This run uses the IHP SG13G2 PDK with a modified .lib file. The gates' delay, capacitance and power values were changed, so the results differ from those of the original IHP SG13G2. The other PDK files (.lef, .gds, wire RC) are unchanged.

## src/rtl/slave_regfile.sv

```systemverilog
`default_nettype none
// ============================================================================
// Module      : slave_regfile
// Description : Register-file bus slave with a valid/ready handshake and a
//               programmable number of wait states. It holds NUM_REGS
//               registers of DATA_W bits. Register 0 is a read-only ID.
//               Registers 1..NUM_REGS-1 are read/write.
//               An out-of-range read returns ERR_RDATA. An out-of-range
//               write is ignored.
// Ports       : clk        - clock, rising edge
//               reset      - asynchronous reset, active low
//               valid      - master request, held high until ready
//               read       - 1 = read, 0 = write
//               addr       - word address
//               write_data - write payload
//               ready      - one-cycle completion pulse (registered)
//               read_data  - read result, held until the next completed read
//               err        - out-of-range flag, valid while ready is high
// Options     : SLAVE_REGFILE_ERR_EN - when defined, builds the err flag.
//               When undefined, err is tied to 0.
// Revision    : 1.0 - initial release
// ============================================================================
module slave_regfile #(
    parameter int                DATA_W      = 32,
    parameter int                ADDR_W      = 4,
    parameter int                NUM_REGS    = 8,
    parameter int                WAIT_STATES = 0,
    parameter logic [DATA_W-1:0] ID_VALUE    = 32'hCAFEBABE,
    parameter logic [DATA_W-1:0] ERR_RDATA   = 32'hDEADBEEF
) (
    input  logic              clk,
    input  logic              reset,
    input  logic              valid,
    input  logic              read,
    input  logic [ADDR_W-1:0] addr,
    input  logic [DATA_W-1:0] write_data,
    output logic              ready,
    output logic [DATA_W-1:0] read_data,
    output logic              err
);

    localparam logic [1:0] S_IDLE = 2'd0;
    localparam logic [1:0] S_ADDR = 2'd1;
    localparam logic [1:0] S_WAIT = 2'd2;
    localparam logic [1:0] S_DATA = 2'd3;

    // The width is one bit wider than the address, so that
    // NUM_REGS == 2**ADDR_W still fits.
    localparam logic [ADDR_W:0] c_num_regs = NUM_REGS[ADDR_W:0];
    localparam logic [3:0]      c_wait     = WAIT_STATES[3:0];
    localparam logic [3:0]      c_wait_m1  = c_wait - 4'd1;

    logic [1:0]        r_state;
    logic [1:0]        w_state_next;
    logic [3:0]        r_cnt;
    logic              r_rd;
    logic [ADDR_W-1:0] r_addr;
    logic [DATA_W-1:0] r_wdata;
    logic [DATA_W-1:0] r_regs [1:NUM_REGS-1];
    logic              r_ready;
    logic [DATA_W-1:0] r_rdata;
    logic              w_enter_data;
    logic              w_in_range;
    logic [DATA_W-1:0] w_rdata;

    // All decisions after the address phase use the captured request only.
    assign w_in_range = ({1'b0, r_addr} < c_num_regs);

    // The write commit, the read-data update and ready are all tied to the
    // edge that enters DATA.
    assign w_enter_data = (w_state_next == S_DATA) &&
                          ((r_state == S_ADDR) || (r_state == S_WAIT));

    always_comb begin
        w_state_next = S_IDLE;
        case (r_state)
            S_IDLE: w_state_next = valid ? S_ADDR : S_IDLE;
            S_ADDR: begin
                if (!valid)
                    w_state_next = S_IDLE;
                else if (c_wait == 4'd0)
                    w_state_next = S_DATA;
                else
                    w_state_next = S_WAIT;
            end
            S_WAIT: begin
                if (!valid)
                    w_state_next = S_IDLE;
                else if (r_cnt == 4'd0)
                    w_state_next = S_DATA;
                else
                    w_state_next = S_WAIT;
            end
            default: w_state_next = S_IDLE;
        endcase
    end

    always_ff @(posedge clk or negedge reset) begin
        if (!reset)
            r_state <= S_IDLE;
        else
            r_state <= w_state_next;
    end

    always_ff @(posedge clk or negedge reset) begin
        if (!reset)
            r_cnt <= 4'd0;
        else if ((r_state == S_ADDR) && (w_state_next == S_WAIT))
            r_cnt <= c_wait_m1;
        else if ((r_state == S_WAIT) && (r_cnt != 4'd0))
            r_cnt <= r_cnt - 4'd1;
    end

    always_ff @(posedge clk or negedge reset) begin
        if (!reset) begin
            r_rd    <= 1'b0;
            r_addr  <= '0;
            r_wdata <= '0;
        end else if ((r_state == S_IDLE) && valid) begin
            r_rd    <= read;
            r_addr  <= addr;
            r_wdata <= write_data;
        end
    end

    // Register 0 is not stored. The loop starts at 1, so writes to the ID
    // are ignored.
    always_ff @(posedge clk or negedge reset) begin
        if (!reset) begin
            for (int i = 1; i < NUM_REGS; i++)
                r_regs[i] <= '0;
        end else if (w_enter_data && !r_rd) begin
            for (int i = 1; i < NUM_REGS; i++)
                if (r_addr == i[ADDR_W-1:0])
                    r_regs[i] <= r_wdata;
        end
    end

    always_comb begin
        w_rdata = ERR_RDATA;
        if (r_addr == '0) begin
            w_rdata = ID_VALUE;
        end else if (w_in_range) begin
            for (int i = 1; i < NUM_REGS; i++)
                if (r_addr == i[ADDR_W-1:0])
                    w_rdata = r_regs[i];
        end
    end

    always_ff @(posedge clk or negedge reset) begin
        if (!reset) begin
            r_ready <= 1'b0;
            r_rdata <= '0;
        end else begin
            r_ready <= w_enter_data;
            if (w_enter_data && r_rd)
                r_rdata <= w_rdata;
        end
    end

    assign ready     = r_ready;
    assign read_data = r_rdata;

`ifdef SLAVE_REGFILE_ERR_EN
    logic r_err;

    // This flag is only set on DATA entry. It clears itself on the next edge.
    always_ff @(posedge clk or negedge reset) begin
        if (!reset)
            r_err <= 1'b0;
        else
            r_err <= w_enter_data && !w_in_range;
    end

    assign err = r_err;
`else
    assign err = 1'b0;
`endif

endmodule
`default_nettype wire

```

## config.mk

```make
export PLATFORM = ihp-sg13g2
export DESIGN_NAME = slave_regfile
export DESIGN_NICKNAME = d
export VERILOG_FILES = /design/src/rtl/slave_regfile.sv
export SDC_FILE = /design/constraint.sdc
export NUM_CORES = 1
export LEC_CHECK = 0
export ABC_CLOCK_PERIOD_IN_PS = 950
export BUFFER_PORTS_ARGS = -buffer_cell sg13g2_buf_2
export CAP_MARGIN = 20
export CORE_MARGIN = 20
export CORE_UTILIZATION = 60
export CTS_CLUSTER_SIZE = 4
export DETAILED_ROUTE_END_ITERATION = 7
export GPL_TIMING_DRIVEN = 0
export HOLD_SLACK_MARGIN = 0.03
export LIB_FILES = /design/modified/sg13g2_stdcell_typ_1p20V_25C.lib
export PLACE_DENSITY_LB_ADDON = 0.05
export SLEW_MARGIN = 10
export SYNTH_ARGS = -nofsm -noshare
export SYNTH_HDL_FRONTEND = slang
export SYNTH_SLANG_ARGS = --single-unit
```

## constraint.sdc

```tcl
create_clock -name clk -period 0.95 [get_ports clk]
set_input_delay 0.1425 -clock clk [delete_from_list [all_inputs] [get_ports clk]]
set_output_delay 0.1425 -clock clk [all_outputs]
set_load 0.005 [all_outputs]
```

## ihp-sg13g2_excerpts/config.mk

```make
# From ihp-sg13g2/config.mk (excerpt)
# The design's config.mk overrides what is set with ?=.
export DONT_USE_CELLS += \
sg13g2_lgcp_1 \
sg13g2_sighold \
sg13g2_slgcp_1 \
sg13g2_dfrbp_2
export IO_PLACER_V ?= Metal2
export IO_PLACER_H ?= Metal3
export CORE_MARGIN ?= 17.5
export PLACE_DENSITY ?= 0.65
export MIN_ROUTING_LAYER    ?= Metal2
export MAX_ROUTING_LAYER    ?= Metal5
```

## ihp-sg13g2_excerpts/tech.lef

```lef
# From ihp-sg13g2/lef/sg13g2_tech.lef (excerpt)
LAYER Metal1
  TYPE ROUTING ;
  DIRECTION HORIZONTAL ;
  PITCH 0.42 ;
  WIDTH 0.16 ;
END Metal1
LAYER Metal2
  TYPE ROUTING ;
  DIRECTION VERTICAL ;
  PITCH 0.48 ;
  WIDTH 0.20 ;
END Metal2
LAYER Metal3
  TYPE ROUTING ;
  DIRECTION HORIZONTAL ;
  PITCH 0.42 ;
  WIDTH 0.20 ;
END Metal3
LAYER Metal4
  TYPE ROUTING ;
  DIRECTION VERTICAL ;
  PITCH 0.48 ;
  WIDTH 0.20 ;
END Metal4
LAYER Metal5
  TYPE ROUTING ;
  DIRECTION HORIZONTAL ;
  PITCH 0.42 ;
  WIDTH 0.20 ;
END Metal5
# From ihp-sg13g2/lef/sg13g2_stdcell.lef (excerpt)
SITE CoreSite
  CLASS CORE ;
  SIZE 0.48 BY 3.78 ;
END CoreSite
```

## ihp-sg13g2_excerpts/setRC.tcl

```tcl
# From ihp-sg13g2/setRC.tcl (excerpt)
# Resistance in kohm and capacitance in pF, per um of wire. Final timing uses extracted values instead.
set_layer_rc -layer Metal2 -resistance 2.53519E-03 -capacitance 1.69121E-04
set_layer_rc -layer Metal3 -resistance 1.54329E-03 -capacitance 1.82832E-04
set_layer_rc -layer Metal4 -resistance 6.31424E-04 -capacitance 1.66454E-04
set_layer_rc -layer Metal5 -resistance 6.84051E-04 -capacitance 8.57431E-05
set_wire_rc -signal -resistance 2.07259E-03 -capacitance 1.73072E-04
set_wire_rc -clock -resistance 2.48603E-03 -capacitance 1.44812E-04
```

## ihp-sg13g2_excerpts/modified/cells.lib

```liberty
/* modified .lib (not the original values) */
/* Excerpt of the modified library that the flow read. It holds, for a selection of cell families,
   the type with the most total area after synthesis of run 1. It also covers part of the worst
   setup path after layout of run 1. Delay tables are given for some arcs of that path, cut to the
   rows and columns near its slews and loads. Of an arc's conditions, only those that set its delay
   on the path are kept. The other tables are samples, cut to their first index points. Everything
   else is left out. */
/* /design/modified/sg13g2_stdcell_typ_1p20V_25C.lib (modified) */
library (sg13g2_stdcell_typ_1p20V_25C) {
  delay_model : table_lookup;
  capacitive_load_unit (1,pf);
  leakage_power_unit : "1pW";
  time_unit : "1ns";
  voltage_unit : "1V";
  nom_voltage : 1.2;
  power_lut_template (POWER_7x7ds1) {
    variable_1 : input_transition_time;
    variable_2 : total_output_net_capacitance;
  }
  lu_table_template (TIMING_DELAY_7x7ds1) {
    variable_1 : input_net_transition;
    variable_2 : total_output_net_capacitance;
  }
  power_lut_template (passive_POWER_7x1ds1) {
    variable_1 : input_transition_time;
  }
  cell (sg13g2_a21oi_1) {
    area : 9.072;
    cell_leakage_power : 151.11;
    pin (Y) {
      direction : "output";
      function : "!((A1*A2)+B1)";
    }
    pin (A1) {
      direction : "input";
      capacitance : 0.00319476;
    }
    pin (A2) {
      direction : "input";
      capacitance : 0.00323246;
    }
    pin (B1) {
      direction : "input";
      capacitance : 0.00305099;
    }
  }
  cell (sg13g2_a221oi_1) {
    area : 14.5152;
    pin (Y) {
      direction : "output";
      function : "!((A1*A2)+(B1*B2)+C1)";
      timing () {
        related_pin : "B1";
        timing_sense : negative_unate;
        timing_type : combinational;
        when : "(A1 * !A2 * B2 * !C1)";
        cell_rise (TIMING_DELAY_7x7ds1) {
          index_1 ("0.0186, 0.0966");
          index_2 ("0.001, 0.0234");
          values ( \
            "0.0868464, 0.269571", \
            "0.111116, 0.296615" \
          );
        }
      }
    }
    pin (A1) {
      direction : "input";
      capacitance : 0.00314454;
    }
    pin (A2) {
      direction : "input";
      capacitance : 0.00318262;
    }
    pin (B1) {
      direction : "input";
      capacitance : 0.0031;
    }
    pin (B2) {
      direction : "input";
      capacitance : 0.00320183;
    }
    pin (C1) {
      direction : "input";
      capacitance : 0.00302725;
    }
  }
  cell (sg13g2_and2_1) {
    area : 9.072;
    cell_leakage_power : 147.243;
    pin (X) {
      direction : "output";
      function : "(A*B)";
      timing () {
        related_pin : "A";
        timing_sense : positive_unate;
        timing_type : combinational;
        cell_rise (TIMING_DELAY_7x7ds1) {
          index_1 ("0.0186, 0.0966");
          index_2 ("0.001, 0.0234");
          values ( \
            "0.0490601, 0.0999607", \
            "0.0728805, 0.124501" \
          );
        }
      }
    }
    pin (A) {
      direction : "input";
      capacitance : 0.00277139;
    }
    pin (B) {
      direction : "input";
      capacitance : 0.00276437;
    }
  }
  cell (sg13g2_buf_16) {
    area : 45.36;
    cell_leakage_power : 1454.66;
    pin (X) {
      direction : "output";
      function : "A";
    }
    pin (A) {
      direction : "input";
      capacitance : 0.0208009;
    }
  }
  cell (sg13g2_buf_8) {
    area : 23.5872;
    pin (X) {
      direction : "output";
      function : "A";
      timing () {
        related_pin : "A";
        timing_sense : positive_unate;
        timing_type : combinational;
        cell_rise (TIMING_DELAY_7x7ds1) {
          index_1 ("0.0186, 0.0966");
          index_2 ("0.001, 0.1872, 0.312");
          values ( \
            "0.0368745, 0.0849493, 0.113901", \
            "0.0618278, 0.110679, 0.139533" \
          );
        }
      }
    }
    pin (A) {
      direction : "input";
      capacitance : 0.0104503;
    }
  }
  cell (sg13g2_dfrbpq_1) {
    area : 48.9888;
    cell_leakage_power : 525.831;
    pin (Q) {
      direction : "output";
      function : "IQ";
    }
    pin (CLK) {
      direction : "input";
      capacitance : 0.0034621;
      internal_power () {
        rise_power (passive_POWER_7x1ds1) {
          index_1 ("0.0186, 0.0966");
          values ( \
            "0.0108259, 0.0104473" \
          );
        }
      }
    }
    pin (D) {
      direction : "input";
      capacitance : 0.00177452;
    }
    pin (RESET_B) {
      direction : "input";
      capacitance : 0.00635832;
    }
    ff (IQ,IQN) {
      clear : "RESET_B'";
      clocked_on : "CLK";
      next_state : "D";
    }
  }
  cell (sg13g2_dfrbpq_2) {
    area : 50.8032;
    pin (Q) {
      direction : "output";
      function : "IQ";
      timing () {
        related_pin : "CLK";
        timing_sense : non_unate;
        timing_type : rising_edge;
        cell_rise (TIMING_DELAY_7x7ds1) {
          index_1 ("0.0186, 0.0966, 0.174");
          index_2 ("0.001, 0.0468");
          values ( \
            "0.128959, 0.184219", \
            "0.157872, 0.213124", \
            "0.177651, 0.232891" \
          );
        }
      }
    }
    pin (CLK) {
      direction : "input";
      capacitance : 0.00347382;
    }
    pin (D) {
      direction : "input";
      capacitance : 0.0017791;
    }
    pin (RESET_B) {
      direction : "input";
      capacitance : 0.0064134;
    }
    ff (IQ,IQN) {
      clear : "RESET_B'";
      clocked_on : "CLK";
      next_state : "D";
    }
  }
  cell (sg13g2_inv_1) {
    area : 5.4432;
    cell_leakage_power : 51.6626;
    pin (Y) {
      direction : "output";
      function : "!(A)";
      timing () {
        related_pin : "A";
        timing_sense : negative_unate;
        timing_type : combinational;
        cell_rise (TIMING_DELAY_7x7ds1) {
          index_1 ("0.0186, 0.0966, 0.174");
          index_2 ("0.001, 0.0234");
          values ( \
            "0.0180969, 0.0747093", \
            "0.0350534, 0.112094", \
            "0.0435242, 0.141706" \
          );
        }
      }
    }
    pin (A) {
      direction : "input";
      capacitance : 0.00381371;
    }
  }
  cell (sg13g2_mux2_1) {
    area : 18.144;
    cell_leakage_power : 234.022;
    pin (X) {
      direction : "output";
      function : "(!S*A0)+(S*A1)";
      timing () {
        related_pin : "A0";
        timing_sense : positive_unate;
        timing_type : combinational;
        cell_rise (TIMING_DELAY_7x7ds1) {
          index_1 ("0.0186, 0.0966");
          index_2 ("0.001, 0.0234");
          values ( \
            "0.0715415, 0.135491", \
            "0.103701, 0.167952" \
          );
        }
      }
      internal_power () {
        related_pin : "S";
        rise_power (POWER_7x7ds1) {
          index_1 ("0.0186, 0.0966, 0.174");
          index_2 ("0.001, 0.0234, 0.039");
          values ( \
            "0.0102568, 0.0106868, 0.0107179", \
            "0.0101535, 0.0105618, 0.0106278", \
            "0.0101183, 0.0104465, 0.0105162" \
          );
        }
      }
    }
    pin (A0) {
      direction : "input";
      capacitance : 0.00297519;
    }
    pin (A1) {
      direction : "input";
      capacitance : 0.00308653;
    }
    pin (S) {
      direction : "input";
      capacitance : 0.00540383;
    }
  }
  cell (sg13g2_nand2b_1) {
    area : 9.072;
    cell_leakage_power : 117.042;
    pin (Y) {
      direction : "output";
      function : "!(!A_N*B)";
    }
    pin (A_N) {
      direction : "input";
      capacitance : 0.00286999;
    }
    pin (B) {
      direction : "input";
      capacitance : 0.00387247;
    }
  }
  cell (sg13g2_nand3b_1) {
    area : 12.7008;
    pin (Y) {
      direction : "output";
      function : "!(!A_N*B*C)";
      timing () {
        related_pin : "C";
        timing_sense : negative_unate;
        timing_type : combinational;
        cell_fall (TIMING_DELAY_7x7ds1) {
          index_1 ("0.0186, 0.0966");
          index_2 ("0.0234, 0.039");
          values ( \
            "0.111897, 0.16503", \
            "0.129362, 0.18278" \
          );
        }
      }
    }
    pin (A_N) {
      direction : "input";
      capacitance : 0.00284488;
    }
    pin (B) {
      direction : "input";
      capacitance : 0.00380556;
    }
    pin (C) {
      direction : "input";
      capacitance : 0.003827;
    }
  }
  cell (sg13g2_nor2_1) {
    area : 7.2576;
    cell_leakage_power : 121.898;
    pin (Y) {
      direction : "output";
      function : "!(A+B)";
      timing () {
        related_pin : "A";
        timing_sense : negative_unate;
        timing_type : combinational;
        cell_rise (TIMING_DELAY_7x7ds1) {
          index_1 ("0.0186, 0.0966, 0.174, 0.3294");
          index_2 ("0.001, 0.0234");
          values ( \
            "0.0222324, 0.091646", \
            "0.0347736, 0.108141", \
            "0.041588, 0.122534", \
            "0.0499285, 0.147851" \
          );
        }
      }
    }
    pin (A) {
      direction : "input";
      capacitance : 0.00398329;
    }
    pin (B) {
      direction : "input";
      capacitance : 0.00382397;
    }
  }
  cell (sg13g2_o21ai_1) {
    area : 9.072;
    cell_leakage_power : 217.821;
    pin (Y) {
      direction : "output";
      function : "!((A1+A2)*B1)";
      timing () {
        related_pin : "A1";
        timing_sense : negative_unate;
        timing_type : combinational;
        cell_fall (TIMING_DELAY_7x7ds1) {
          index_1 ("0.0186, 0.0966");
          index_2 ("0.001, 0.0234");
          values ( \
            "0.0231714, 0.070692", \
            "0.0366061, 0.0882775" \
          );
        }
      }
      internal_power () {
        related_pin : "B1";
        rise_power (POWER_7x7ds1) {
          index_1 ("0.0186, 0.0966, 0.174");
          index_2 ("0.001, 0.0234");
          values ( \
            "0.00112199, 0.00146223", \
            "0.00102038, 0.00130586", \
            "0.00111862, 0.00121003" \
          );
        }
      }
    }
    pin (A1) {
      direction : "input";
      capacitance : 0.00418072;
    }
    pin (A2) {
      direction : "input";
      capacitance : 0.00414234;
    }
    pin (B1) {
      direction : "input";
      capacitance : 0.00397994;
    }
  }
  cell (sg13g2_or2_1) {
    area : 9.072;
    cell_leakage_power : 118.342;
    pin (X) {
      direction : "output";
      function : "(A+B)";
      timing () {
        related_pin : "A";
        timing_sense : positive_unate;
        timing_type : combinational;
        cell_rise (TIMING_DELAY_7x7ds1) {
          index_1 ("0.0186, 0.0966, 0.174");
          index_2 ("0.001, 0.0234");
          values ( \
            "0.043966, 0.095426", \
            "0.0729537, 0.124822", \
            "0.0916477, 0.144194" \
          );
        }
      }
    }
    pin (A) {
      direction : "input";
      capacitance : 0.00301187;
    }
    pin (B) {
      direction : "input";
      capacitance : 0.00280249;
    }
  }
  cell (sg13g2_tielo) {
    area : 7.2576;
    cell_leakage_power : 45.1214;
    pin (L_LO) {
      direction : "output";
      function : "0";
    }
  }
}
```

# results with the modified .lib
The excerpt's cells in the synthesized netlist of run 1 --
Instances and area:
- dfrbpq_1 | number 300, total area 14696.6 um^2
- mux2_1 | number 275, total area 4989.6 um^2
- o21ai_1 | number 81, total area 734.8 um^2
- buf_16 | number 15, total area 680.4 um^2
- a21oi_1 | number 45, total area 408.2 um^2
- nor2_1 | number 54, total area 391.9 um^2
- nand2b_1 | number 37, total area 335.7 um^2
- inv_1 | number 44, total area 239.5 um^2
- a221oi_1 | number 14, total area 203.2 um^2
- buf_8 | number 6, total area 141.5 um^2
- and2_1 | number 6, total area 54.4 um^2
- or2_1 | number 5, total area 45.4 um^2
- nand3b_1 | number 3, total area 38.1 um^2
- tielo | number 1, total area 7.3 um^2
- other types (18) | number 239, total area 2259.3 um^2
- all cells | number 1125, total area 25226.0 um^2

Slew, load and delay along the final worst setup path of run 1 --
Extracted parasitics: loads include the wires, and delays are computed at the effective capacitance, not at the whole load.
Start of the path: path kind register to register, clock arrival at the launching flip-flop 0.2697 ns
Arc by arc:
- dfrbpq_2 | pins CLK to Q, transitions rise to rise, wire delay to the input 0.0000 ns, slew at the input 0.0142 ns, fanout 1, load capacitance 0.0205 pF, cell delay 0.1506 ns
- buf_8 | pins A to X, transitions rise to rise, wire delay to the input 0.0006 ns, slew at the input 0.0414 ns, fanout 6, load capacitance 0.0642 pF, cell delay 0.0602 ns
- buf_16 | pins A to X, transitions rise to rise, wire delay to the input 0.0007 ns, slew at the input 0.0292 ns, fanout 3, load capacitance 0.0469 pF, cell delay 0.0461 ns
- buf_16 | pins A to X, transitions rise to rise, wire delay to the input 0.0010 ns, slew at the input 0.0168 ns, fanout 7, load capacitance 0.0810 pF, cell delay 0.0463 ns
- buf_16 | pins A to X, transitions rise to rise, wire delay to the input 0.0014 ns, slew at the input 0.0217 ns, fanout 2, load capacitance 0.0304 pF, cell delay 0.0417 ns
- buf_16 | pins A to X, transitions rise to rise, wire delay to the input 0.0006 ns, slew at the input 0.0142 ns, fanout 6, load capacitance 0.1043 pF, cell delay 0.0458 ns
- nand3b_1 | pins C to Y, transitions rise to fall, wire delay to the input 0.0065 ns, slew at the input 0.0279 ns, fanout 3, load capacitance 0.0280 pF, cell delay 0.1293 ns
- nor2_1 | pins A to Y, transitions fall to rise, wire delay to the input 0.0006 ns, slew at the input 0.1415 ns, fanout 1, load capacitance 0.0097 pF, cell delay 0.0688 ns
- o21ai_1 | pins A1 to Y, transitions rise to fall, wire delay to the input 0.0001 ns, slew at the input 0.0557 ns, fanout 1, load capacitance 0.0056 pF, cell delay 0.0396 ns
- a221oi_1 | pins B1 to Y, transitions fall to rise, wire delay to the input 0.0001 ns, slew at the input 0.0347 ns, fanout 1, load capacitance 0.0214 pF, cell delay 0.2583 ns
- a21oi_1 | pins B1 to Y, transitions rise to fall, wire delay to the input 0.0006 ns, slew at the input 0.2924 ns, fanout 1, load capacitance 0.0058 pF, cell delay 0.0857 ns
At the end point: data arrival time 1.2546 ns, data required time 1.1148 ns, slack -0.1397 ns

# results with the modified .lib
==> impl_table.tex, run 1 <==
\begin{tabular}{lr}
\hline
Metric & Value \\
\hline
\multicolumn{2}{l}{\textbf{Synth}} \\
Synthesized netlist net count & between 1000 and 1500 \\
Mapped cell area & between 0.02 and 0.03 mm2 \\
Number of warnings reported in the yosys synthesis log & 1 \\
Synthesized instance count & $\sim$1100 \\
Syn avg cell area & between 20 and 25 um2 \\
Proportion of synthesized chip area in sequential cells & 0.583 \\
Total of flip-flops plus latches after synthesis & 300 \\
Number of distinct standard cells referenced by the synthesized netlist & 32 \\
\multicolumn{2}{l}{\textbf{STA}} \\
Final number of setup-violating endpoints & roughly 260 \\
Setup slack of the critical path after layout & -0.140 ns \\
Maximum clock frequency & 918 MHz \\
Unrepaired setup endpoints after global routing & yes \\
Final Max Tran Viols & 0 \\
Fraction of the cycle the final worst path needs & 1.15 \\
Total negative setup slack & -15.23 ns \\
Number of max-fanout violations in the final report & 1 \\
Final-layout worst hold slack & about 0.20 ns \\
Clk\_skew & 0.00754 ns \\
Period minus WS final & 1.09 ns \\
Worst slew slack as a fraction of its limit & 0.883 \\
Worst-margin pin slew & about 0.29 ns \\
Total count of hold-check failures in the final report & 0 \\
\multicolumn{2}{l}{\textbf{Detailed routing}} \\
Routed vias/inst & just under 8 \\
Routed wire length on Metal3 & roughly 32000 um \\
Overall routed net length & just under 80000 um \\
Number of vias after detailed routing & $\sim$12000 \\
ANT nets after route & 0 \\
Count of unresolved DRC violations after routing & 0 \\
Max Used Layer & Metal5 \\
Metal4 routed WL & $\sim$10000 um \\
Iteration-0 DRC Markers & around 1400 \\
Wire length per cell after detailed routing & $\sim$50 um \\
Sum of routed wire segments on Metal2 & 36700 um \\
Pre-antenna DRT Iters & 5 \\
\multicolumn{2}{l}{\textbf{Global route}} \\
Initial antenna violation count & 0 \\
Vias in the first global route & 11000 \\
Total overflow reported by the global router & 0 \\
Global-route wire length before repair & 94200 um \\
GRT Resource Usage Total & 0.143 \\
Maximum number of pins on one net before global-route repair & 17 \\
\multicolumn{2}{l}{\textbf{Floorplan}} \\
Standard cell core area & about 0.041 mm2 \\
Std-Cell Rows & 53 \\
Overall die height & about 250 um \\
Horizontal die dimension & $\sim$250 um \\
Starting density of the core & 0.616 \\
Count of boundary I/O pins & 74 \\
Number of tap cells inserted & 0 \\
Full die area & around 0.06 mm2 \\
\multicolumn{2}{l}{\textbf{Clock network}} \\
Clock buffer depth & 3 \\
TritonCTS clock tree & built \\
Cell at the root of the clock tree & buf\_8 \\
Count of clock tree sinks & 300 \\
Worst skew pair latency & around 0.27 ns \\
Number of buffers created by CTS & slightly above 90 \\
CTS H-Tree Depth & 4 \\
Clock slew at reported path FFs & about 0.010 ns \\
\multicolumn{2}{l}{\textbf{Worst setup path}} \\
Critical Path Source & r\_addr[0] \\
Reg-to-Reg Start & r\_addr[0] \\
CP endpoint kind & register \\
Startpoint types & register \\
Data arrival at the endpoint of the critical path & 1.25 ns \\
Worst Path Max Fanout & 7 \\
Path type of the worst setup path & register to register \\
Worst EP required & 1.11 ns \\
\multicolumn{2}{l}{\textbf{Place}} \\
Routability congestion estimate & slightly below 0.5 \\
Count of input and output buffers & between 70 and 80 \\
Detailed placement HPWL & approximately 43000 um \\
\multicolumn{2}{l}{\textbf{Cells and area}} \\
Commonest cells after routing, fill and taps aside & 292 x dfrbpq\_1, 275 x mux2\_1, 174 x buf\_1, 172 x buf\_16, 97 x buf\_2 \\
Leading cell type in the layout, fill and taps excluded & dfrbpq\_1 \\
Register area & 0.0147 mm2 \\
Share of cells above drive strength 1 & 0.256 \\
Filler Cell Count & about 920 \\
Area of the multi-input gates & 0.00893 mm2 \\
Number of antenna cells inserted & 0 \\
Layout net count & roughly 1600 \\
Area growth from synthesis to layout & 43.1\% \\
\multicolumn{2}{l}{\textbf{Power}} \\
Leakage & 782 nW \\
Maximum ir drop on the vdd rail & approximately 0.019 V \\
Pwr/cell area & between 1000 and 1500 mW/mm2 \\
\multicolumn{2}{l}{\textbf{Worst hold path}} \\
Worst hold-check path type & register to register \\
HP Start & read\_data[24] \\
\multicolumn{2}{l}{\textbf{Outcome}} \\
Failing checks & max-fanout violations, negative setup slack \\
Run status & complete, but fails checks \\
\multicolumn{2}{l}{\textbf{Flow run}} \\
Number of max-capacitance violations reported & 0 \\
\hline
\end{tabular}
report_power, final:
part	total [mW]	internal, mW	switching (mW)
sequential	25.6	23.4	2.22
combinational	11.6	5.38	6.25
clock	16.2	9.86	6.36
total	53.5	38.6	14.8
critical path: stages (launching register included):
cell and delay, ns:
dfrbpq_2 0.15, buf_8 0.06, buf_16 0.05, buf_16 0.05, buf_16 0.04, buf_16 0.05
nand3b_1 0.13, nor2_1 0.07, o21ai_1 0.04, a221oi_1 0.26, a21oi_1 0.09
per-stage QoR:
| stage | setup slack [ns] | total power, mW | cell area, um2 | std cells | utilization |
|---|---|---|---|---|---|
| floorplan | 0.0973 | 30.4 | 25200 | 1125 | - |
| global placement | -2.17 | 33.2 | 25900 | 1197 | 0.632 |
| detailed placement | -0.645 | 33.6 | 26700 | 1313 | 0.652 |
| CTS | -0.0444 | 50.7 | 34100 | 1506 | 0.832 |
| global route | -0.160 | 54.6 | 36100 | 1576 | 0.881 |
| finish | -0.140 | 53.5 | 36100 | 1576 | 0.881 |
what timing repair did:
item / 4_1_cts / 5_1_grt
resized for setup: 266 / 145
setup buffers: 64 / 78
hold endpoints to repair: 39 / 0
endpoints found under the setup margin: 265 / 252
hold buffers: 38 / 0
pin swaps: 27 / 59
area by class of cell:
type,count,share of cell area
multi-input cells,672,0.247
plain buffers,100,0.0580
clock buffers,97,0.121
inverters,44,0.00669
flip-flops and latches,300,0.408
tie cells,1,0.000201
repair buffers,362,0.159
cells by family (layout without fill, tap and decap cells):
family / count (synthesis) / in the layout / share of synthesized area
other: 1 / 1 / 0.000288
AO/OA/AOI/OAI: 186 / 186 / 0.0740
buffers and inverters: 152 / 603 / 0.0711
AND/OR/NAND/NOR: 208 / 208 / 0.0698
multiplexers: 278 / 278 / 0.202
flip-flops: 300 / 300 / 0.583
state kept, by name (all words and copies together) (netlist names):
register,flops
read_data,32
r_cnt,4
r_regs,224
r_state,2
ready,1
r_rd,1
r_addr,4
r_wdata,32
routing by layer:
layer,vias up,GRT usage
Metal1,5117,-
Metal2,5982,0.343
Metal3,1012,0.219
Metal4,44,0.0264
Metal5,-,0
synth_stat cells:
cell	instances	share of area
buf_1	56	0.016
nor3_1	13	0.0047
and4_1	1	0.00058
inv_1	44	0.0095
nand3_1	29	0.010
a221oi_1	14	0.0081
nand3b_1	3	0.0015
nor2_1	54	0.016
buf_16	15	0.027
a22oi_1	37	0.016
nor2b_2	1	0.00050
a21oi_1	45	0.016
nand2b_1	37	0.013
nand2_2	2	0.00086
mux4_1	3	0.0045
a21oi_2	2	0.0012
and3_1	1	0.00050
nor2b_1	15	0.0054
and2_1	6	0.0022
or2_1	5	0.0018
nor2_2	1	0.00043
buf_2	23	0.0083
o21ai_1	81	0.029
mux2_1	275	0.20
buf_4	8	0.0046
tielo	1	0.00029
buf_8	6	0.0056
a21o_1	7	0.0035
dfrbpq_1	300	0.58
nand2_1	36	0.010
nor4_1	3	0.0013
nand4_1	1	0.00043
final timing paths:
| kind | depth (start not counted) | slack, ns | to |
|---|---|---|---|
| setup / recovery | 10 | -0.14 | read_data[1] |
| hold / removal | 2 | 0.20 | read_data[24] |
| setup reg to reg | 10 | -0.14 | read_data[1] |
| hold reg to reg | 2 | 0.20 | read_data[24] |
| max in group asynchronous | 5 | 0.24 | r_regs[192] |
| min in group asynchronous | 3 | 0.24 | read_data[27] |
No activity file was read; power rests on OpenSTA's default activity.
==> run 2, diff against run 1 <==
- HOLD_SLACK_MARGIN: 0.03 -> unset
- PLACE_DENSITY: unset -> 0.82
- PLACE_DENSITY_LB_ADDON: 0.05 -> unset
# results with the modified .lib
==> impl_table.tex, run 2 (synthesized netlist as in run 1, its figures left out) <==
\begin{tabular}{lr}
\hline
Metric & Value \\
\hline
\multicolumn{2}{l}{\textbf{Outcome}} \\
Run status & complete, but fails checks \\
Failing checks & max-fanout violations, negative setup slack \\
\multicolumn{2}{l}{\textbf{Detailed routing}} \\
Count of unresolved DRC violations after routing & 0 \\
Wire length per cell after detailed routing & 60.1 um \\
Overall routed net length & about 93000 um \\
Iteration-0 DRC Markers & 2158 \\
Pre-antenna DRT Iters & 7 \\
Routed vias/inst & between 8 and 9 \\
ANT nets after route & 0 \\
Number of vias after detailed routing & between 10000 and 15000 \\
\multicolumn{2}{l}{\textbf{Place}} \\
Instance area at placement & approximately 0.027 mm2 \\
Worst slack, placed & -0.652 ns \\
Routability congestion estimate & around 0.5 \\
Detailed placement HPWL & 43000 um \\
Count of input and output buffers & 72 \\
\multicolumn{2}{l}{\textbf{Worst setup path}} \\
Worst Path Max Fanout & 6 \\
Most frequent CP cell & buf\_16 \\
Logic depth of the worst setup path including buffers & 10 \\
Capturing point of the worst reg2reg path & read\_data[27] \\
Critical Path Source & r\_addr[1] \\
Delay of the slowest critical-path stage & $\sim$0.30 ns \\
R2R setup slack & -0.25 ns \\
Reg-to-Reg Start & r\_addr[1] \\
Count of buffer and inverter cells on the critical path & 5 \\
Critical-path top delay cell & a221oi\_1 \\
Worst EP required & 1.12 ns \\
Cell-by-cell listing of the critical path & buf\_8, buf\_16, buf\_16, buf\_16, nand2b\_2, buf\_2, a221oi\_1, a21oi\_2, a221oi\_1, a21oi\_2 \\
Worst setup path endpoint & read\_data[27] \\
Data arrival at the endpoint of the critical path & 1.38 ns \\
Path type of the worst setup path & register to register \\
Kind of cell adding the most delay to the critical path & compound AO/OA/AOI/OAI gates \\
Worst Reg-to-Reg Cells & 10 \\
Startpoint types & register \\
CP endpoint kind & register \\
\multicolumn{2}{l}{\textbf{STA}} \\
Worst slew slack as a fraction of its limit & 0.874 \\
Worst-margin pin slew & 0.315 ns \\
Final Max Tran Viols & 0 \\
Unrepaired setup endpoints after global routing & yes \\
Fraction of the cycle the final worst path needs & 1.26 \\
Final-layout worst hold slack & about 0.020 ns \\
Final number of setup-violating endpoints & about 250 \\
Clk\_skew & roughly 0.017 ns \\
Total count of hold-check failures in the final report & 0 \\
Maximum clock frequency & between 800 and 900 MHz \\
Period minus WS final & 1.20 ns \\
Setup slack of the critical path after layout & -0.252 ns \\
Number of max-fanout violations in the final report & 1 \\
\multicolumn{2}{l}{\textbf{Power}} \\
Leakage & slightly above 800 nW \\
Total power of the final layout & approximately 55 mW \\
Pwr/cell area & about 1500 mW/mm2 \\
Maximum ir drop on the vdd rail & 0.0213 V \\
\multicolumn{2}{l}{\textbf{Global route}} \\
Initial antenna violation count & 0 \\
Maximum number of pins on one net before global-route repair & 17 \\
Metal3 Track Usage GR & 0.241 \\
Vias in the first global route & 12100 \\
GR Util Metal4 & 0.0495 \\
Global-route wire length before repair & 111000 um \\
Total overflow reported by the global router & 0 \\
Most Used Layer, Global Route & Metal2 \\
Fraction of Metal2 tracks used by global routing & 0.415 \\
GRT Resource Usage Total & 0.170 \\
\multicolumn{2}{l}{\textbf{Cells and area}} \\
Flip-flop count of the largest register after layout & around 220 \\
Share of cells above drive strength 1 & 0.278 \\
Area growth from synthesis to layout & 41.5\% \\
Number of antenna cells inserted & 0 \\
Leading cell type in the layout, fill and taps excluded & dfrbpq\_1 \\
Layout Cell Area excl Fill & 0.0357 mm2 \\
Commonest cells after routing, fill and taps aside & 291 x dfrbpq\_1, 275 x mux2\_1, 162 x buf\_16, 152 x buf\_1, 101 x buf\_2 \\
Largest Register & r\_regs \\
Layout net count & roughly 1600 \\
\multicolumn{2}{l}{\textbf{Floorplan}} \\
Number of tap cells inserted & 0 \\
Full die area & around 0.06 mm2 \\
Count of boundary I/O pins & 74 \\
Overall die height & approximately 250 um \\
Starting density of the core & 0.616 \\
Horizontal die dimension & about 250 um \\
Std-Cell Rows & 53 \\
Standard cell core area & roughly 0.04 mm2 \\
\multicolumn{2}{l}{\textbf{Clock network}} \\
Number of buffers created by CTS & 92 \\
TritonCTS clock tree & built \\
Cell at the root of the clock tree & buf\_8 \\
Count of clock tree sinks & 300 \\
Clock buffer depth & 3 \\
Clock slew at reported path FFs & 0.02 ns \\
CTS H-Tree Depth & 4 \\
Worst skew pair latency & between 0.2 and 0.3 ns \\
\multicolumn{2}{l}{\textbf{Worst hold path}} \\
HP Start & write\_data[24] \\
Worst hold-check path type & input port to register \\
\multicolumn{2}{l}{\textbf{Flow run}} \\
Number of max-capacitance violations reported & 0 \\
\hline
\end{tabular}
## run 2: timing repair
item,CTS,global route
hold buffers,20,4
endpoints found under the setup margin,289,258
gates cloned,0,0
pin swaps,30,51
endpoints found under the hold margin,21,4
setup buffers,64,61
resized for setup,301,122
## run 2: final cells by class
class,count,area (um2)
repair buffers,332,5340
fillers,839,5270
plain buffers,100,2000
clock buffers,97,4380
tie cells,1,7.26
inverters,44,243
multi-input cells,672,9010
flip-flops and latches,300,14700
## run 2: worst min-delay path by stage
stage,endpoint,slack (ns),cells after the start
2_1_floorplan,read_data[0],0.19,2
3_3_place_gp,read_data[24],0.19,2
3_5_place_dp,read_data[8],0.20,2
4_1_cts,r_wdata[18],0.008,2
5_1_grt,r_wdata[0],-0.02,2
6_report,r_wdata[24],0.02,2
## run 2: report_power, final
part           internal (mW)  switching [mW]
Combinational           5.18            7.11
Clock                   9.87            6.94
Sequential              23.4            2.60
Total                   38.5            16.7
## run 2: routing by layer
| layer | routed length [um] | part of all wire |
|---|---|---|
| Metal3 | 35100 | 0.38 |
| Metal4 | 18200 | 0.20 |
| Metal2 | 38400 | 0.41 |
| Metal5 | 1210 | 0.013 |
## run 2: metrics by stage
step / util / TNS [ns] / cells
after floorplan: - / 0 / 1125
after global placement: 0.632 / -612.85 / 1197
after detailed placement: 0.652 / -80.33 / 1312
after CTS: 0.834 / -1.52 / 1488
after global routing: 0.871 / -34.50 / 1546
final: 0.871 / -22.84 / 1546
==> run 3, diff against run 2 <==
- GPL_TIMING_DRIVEN: 0 -> 1
- PLACE_DENSITY: 0.82 -> 0.79
# results with the modified .lib
==> impl_table.tex, run 3 (synthesized netlist as in run 1, its figures left out) <==
\begin{tabular}{lr}
\hline
Metric & Value \\
\hline
\multicolumn{2}{l}{\textbf{Outcome}} \\
Run status & complete, but fails checks \\
Failing checks & max-fanout violations, negative setup slack \\
\multicolumn{2}{l}{\textbf{Detailed routing}} \\
Number of vias after detailed routing & 10600 \\
Count of unresolved DRC violations after routing & 0 \\
Overall routed net length & $\sim$57000 um \\
Pre-antenna DRT Iters & 4 \\
Wire length per cell after detailed routing & approximately 40 um \\
Routed vias/inst & between 7 and 8 \\
ANT nets after route & 0 \\
Iteration-0 DRC Markers & between 800 and 900 \\
\multicolumn{2}{l}{\textbf{Cells and area}} \\
Share of cells above drive strength 1 & 0.219 \\
Leading cell type in the layout, fill and taps excluded & dfrbpq\_1 \\
Largest Register & r\_regs \\
Number of antenna cells inserted & 0 \\
Commonest cells after routing, fill and taps aside & 296 x dfrbpq\_1, 275 x mux2\_1, 130 x buf\_1, 120 x buf\_2, 102 x buf\_16 \\
Flip-flop count of the largest register after layout & roughly 220 \\
Layout net count & between 1000 and 1500 \\
Area growth from synthesis to layout & 27.2\% \\
Final Util & 0.783 \\
\multicolumn{2}{l}{\textbf{Power}} \\
Clock network fraction of total power & 0.319 \\
Proportion of power drawn by flip-flops and latches & 0.516 \\
Switching share of power & 0.256 \\
Combinational group share of total power & 0.166 \\
Leakage & about 850 nW \\
Maximum ir drop on the vdd rail & 0.0203 V \\
Int Power & roughly 37 mW \\
Switching power & 12.9 mW \\
Pwr/cell area & between 1500 and 2000 mW/mm2 \\
\multicolumn{2}{l}{\textbf{Worst hold path}} \\
HP Start & write\_data[18] \\
Worst hold-check path type & input port to register \\
\multicolumn{2}{l}{\textbf{Global route}} \\
Maximum number of pins on one net before global-route repair & 17 \\
Global-route wire length before repair & 82000 um \\
Initial antenna violation count & 0 \\
Total overflow reported by the global router & 0 \\
GRT Resource Usage Total & 0.119 \\
Vias in the first global route & approximately 10000 \\
\multicolumn{2}{l}{\textbf{Floorplan}} \\
Count of boundary I/O pins & 74 \\
Standard cell core area & about 0.04 mm2 \\
Starting density of the core & 0.616 \\
Number of tap cells inserted & 0 \\
Std-Cell Rows & 53 \\
Horizontal die dimension & roughly 250 um \\
Overall die height & 245 um \\
Full die area & 0.0600 mm2 \\
\multicolumn{2}{l}{\textbf{Clock network}} \\
Worst skew pair latency & between 0.2 and 0.3 ns \\
Count of clock tree sinks & 300 \\
CTS H-Tree Depth & 4 \\
Clock buffer depth & 3 \\
Cell at the root of the clock tree & buf\_8 \\
Number of buffers created by CTS & 92 \\
TritonCTS clock tree & built \\
Clock slew at reported path FFs & $\sim$0.01 ns \\
\multicolumn{2}{l}{\textbf{STA}} \\
Final number of setup-violating endpoints & 16 \\
Total negative setup slack & -0.304 ns \\
Maximum clock frequency & about 1000 MHz \\
Setup slack of the critical path after layout & -0.0528 ns \\
Final-layout worst hold slack & 0.0259 ns \\
Unrepaired setup endpoints after global routing & yes \\
Number of max-fanout violations in the final report & 1 \\
Worst-margin pin slew & 0.205 ns \\
Period minus WS final & $\sim$1 ns \\
Worst slew slack as a fraction of its limit & 0.918 \\
Final Max Tran Viols & 0 \\
Clk\_skew & about 0.014 ns \\
Fraction of the cycle the final worst path needs & 1.06 \\
Total count of hold-check failures in the final report & 0 \\
\multicolumn{2}{l}{\textbf{Worst setup path}} \\
Startpoint types & input port \\
CP endpoint kind & register \\
Critical Path Source & valid \\
Worst Path Max Fanout & 6 \\
Worst EP required & 1.12 ns \\
Data arrival at the endpoint of the critical path & around 1.2 ns \\
Path type of the worst setup path & input port to register \\
Reg-to-Reg Start & r\_cnt[0] \\
\multicolumn{2}{l}{\textbf{Place}} \\
Routability congestion estimate & around 0.5 \\
Count of input and output buffers & 72 \\
Detailed placement HPWL & between 30000 and 40000 um \\
\multicolumn{2}{l}{\textbf{Flow run}} \\
Number of max-capacitance violations reported & 0 \\
\hline
\end{tabular}
[run 3: changes by cell type in the layout (fill, tap and decap cells not counted), moves of 12 or more]
cell,before,now
buf_1,152,130
buf_4,18,36
a21oi_2,26,7
buf_8,72,39
nand2_1,23,35
buf_16,162,102
a21oi_1,21,40
nand2_2,15,3
buf_2,101,120
[run 3: worst paths after layout]
check	cells past startpoint	slack, ns	end
setup reg to reg	9	-0.05	read_data[16]
hold reg to reg	2	0.20	read_data[26]
max in group asynchronous	4	0.52	r_wdata[8]
hold / removal	2	0.03	r_wdata[18]
setup / recovery	10	-0.05	read_data[16]
min in group asynchronous	2	0.11	r_regs[152]
[run 3: through the flow]
| stage | std cells | setup slack [ns] | power [mW] | instance area, um2 |
|---|---|---|---|---|
| global placement | 1318 | 0.0462 | 33.1 | 26700 |
| finish | 1459 | -0.0528 | 50.3 | 32100 |
| global route | 1459 | -0.0767 | 51.8 | 32100 |
| CTS | 1428 | 0.0117 | 49.7 | 31300 |
| detailed placement | 1319 | -0.0267 | 33.5 | 26700 |
| floorplan | 1125 | 0.0973 | 30.4 | 25200 |
[run 3: worst max-delay path, cell delays in order]
cell and delay [ns]:
dlygate4sd3_1 0.24, buf_2 0.07, nand4_1 0.11, buf_1 0.07, buf_2 0.06, buf_8 0.05
a221oi_1 0.20, buf_4 0.14, o21ai_1 0.04, o21ai_1 0.06
[run 3: power groups by stage]
stage | combinational (mW) | clock (mW) | sequential, mW
global placement | 7.46 | 0 | 25.7
floorplan | 5.76 | 0 | 24.6
global route | 8.98 | 16.5 | 26.3
CTS | 7.97 | 15.9 | 25.8
detailed placement | 7.70 | 0 | 25.8
finish | 8.33 | 16.0 | 25.9
[run 3: timing repair]
action                                  in CTS  in global routing
resized for setup                            5                 72
setup buffers                                0                 28
endpoints found under the hold margin       13                  3
hold buffers                                12                  3
cloned                                       0                  0
pin swaps                                    4                 10
endpoints found under the setup margin       5                142
[run 3: layer usage]
metal / vias to the layer above / GRT usage / routed length, um
Metal5: - / 0 / 125
Metal4: 15 / 0.00771 / 4330
Metal3: 589 / 0.182 / 24000
Metal2: 5186 / 0.299 / 28500
Metal1: 4851 / - / -
[run 3: cell type report]
class,count,area (um2)
multi-input cells,672,8780
inverters,44,241
clock buffers,97,4380
tie cells,1,7.26
repair buffers,345,3970
fillers,1283,8880
flip-flops and latches,300,14700
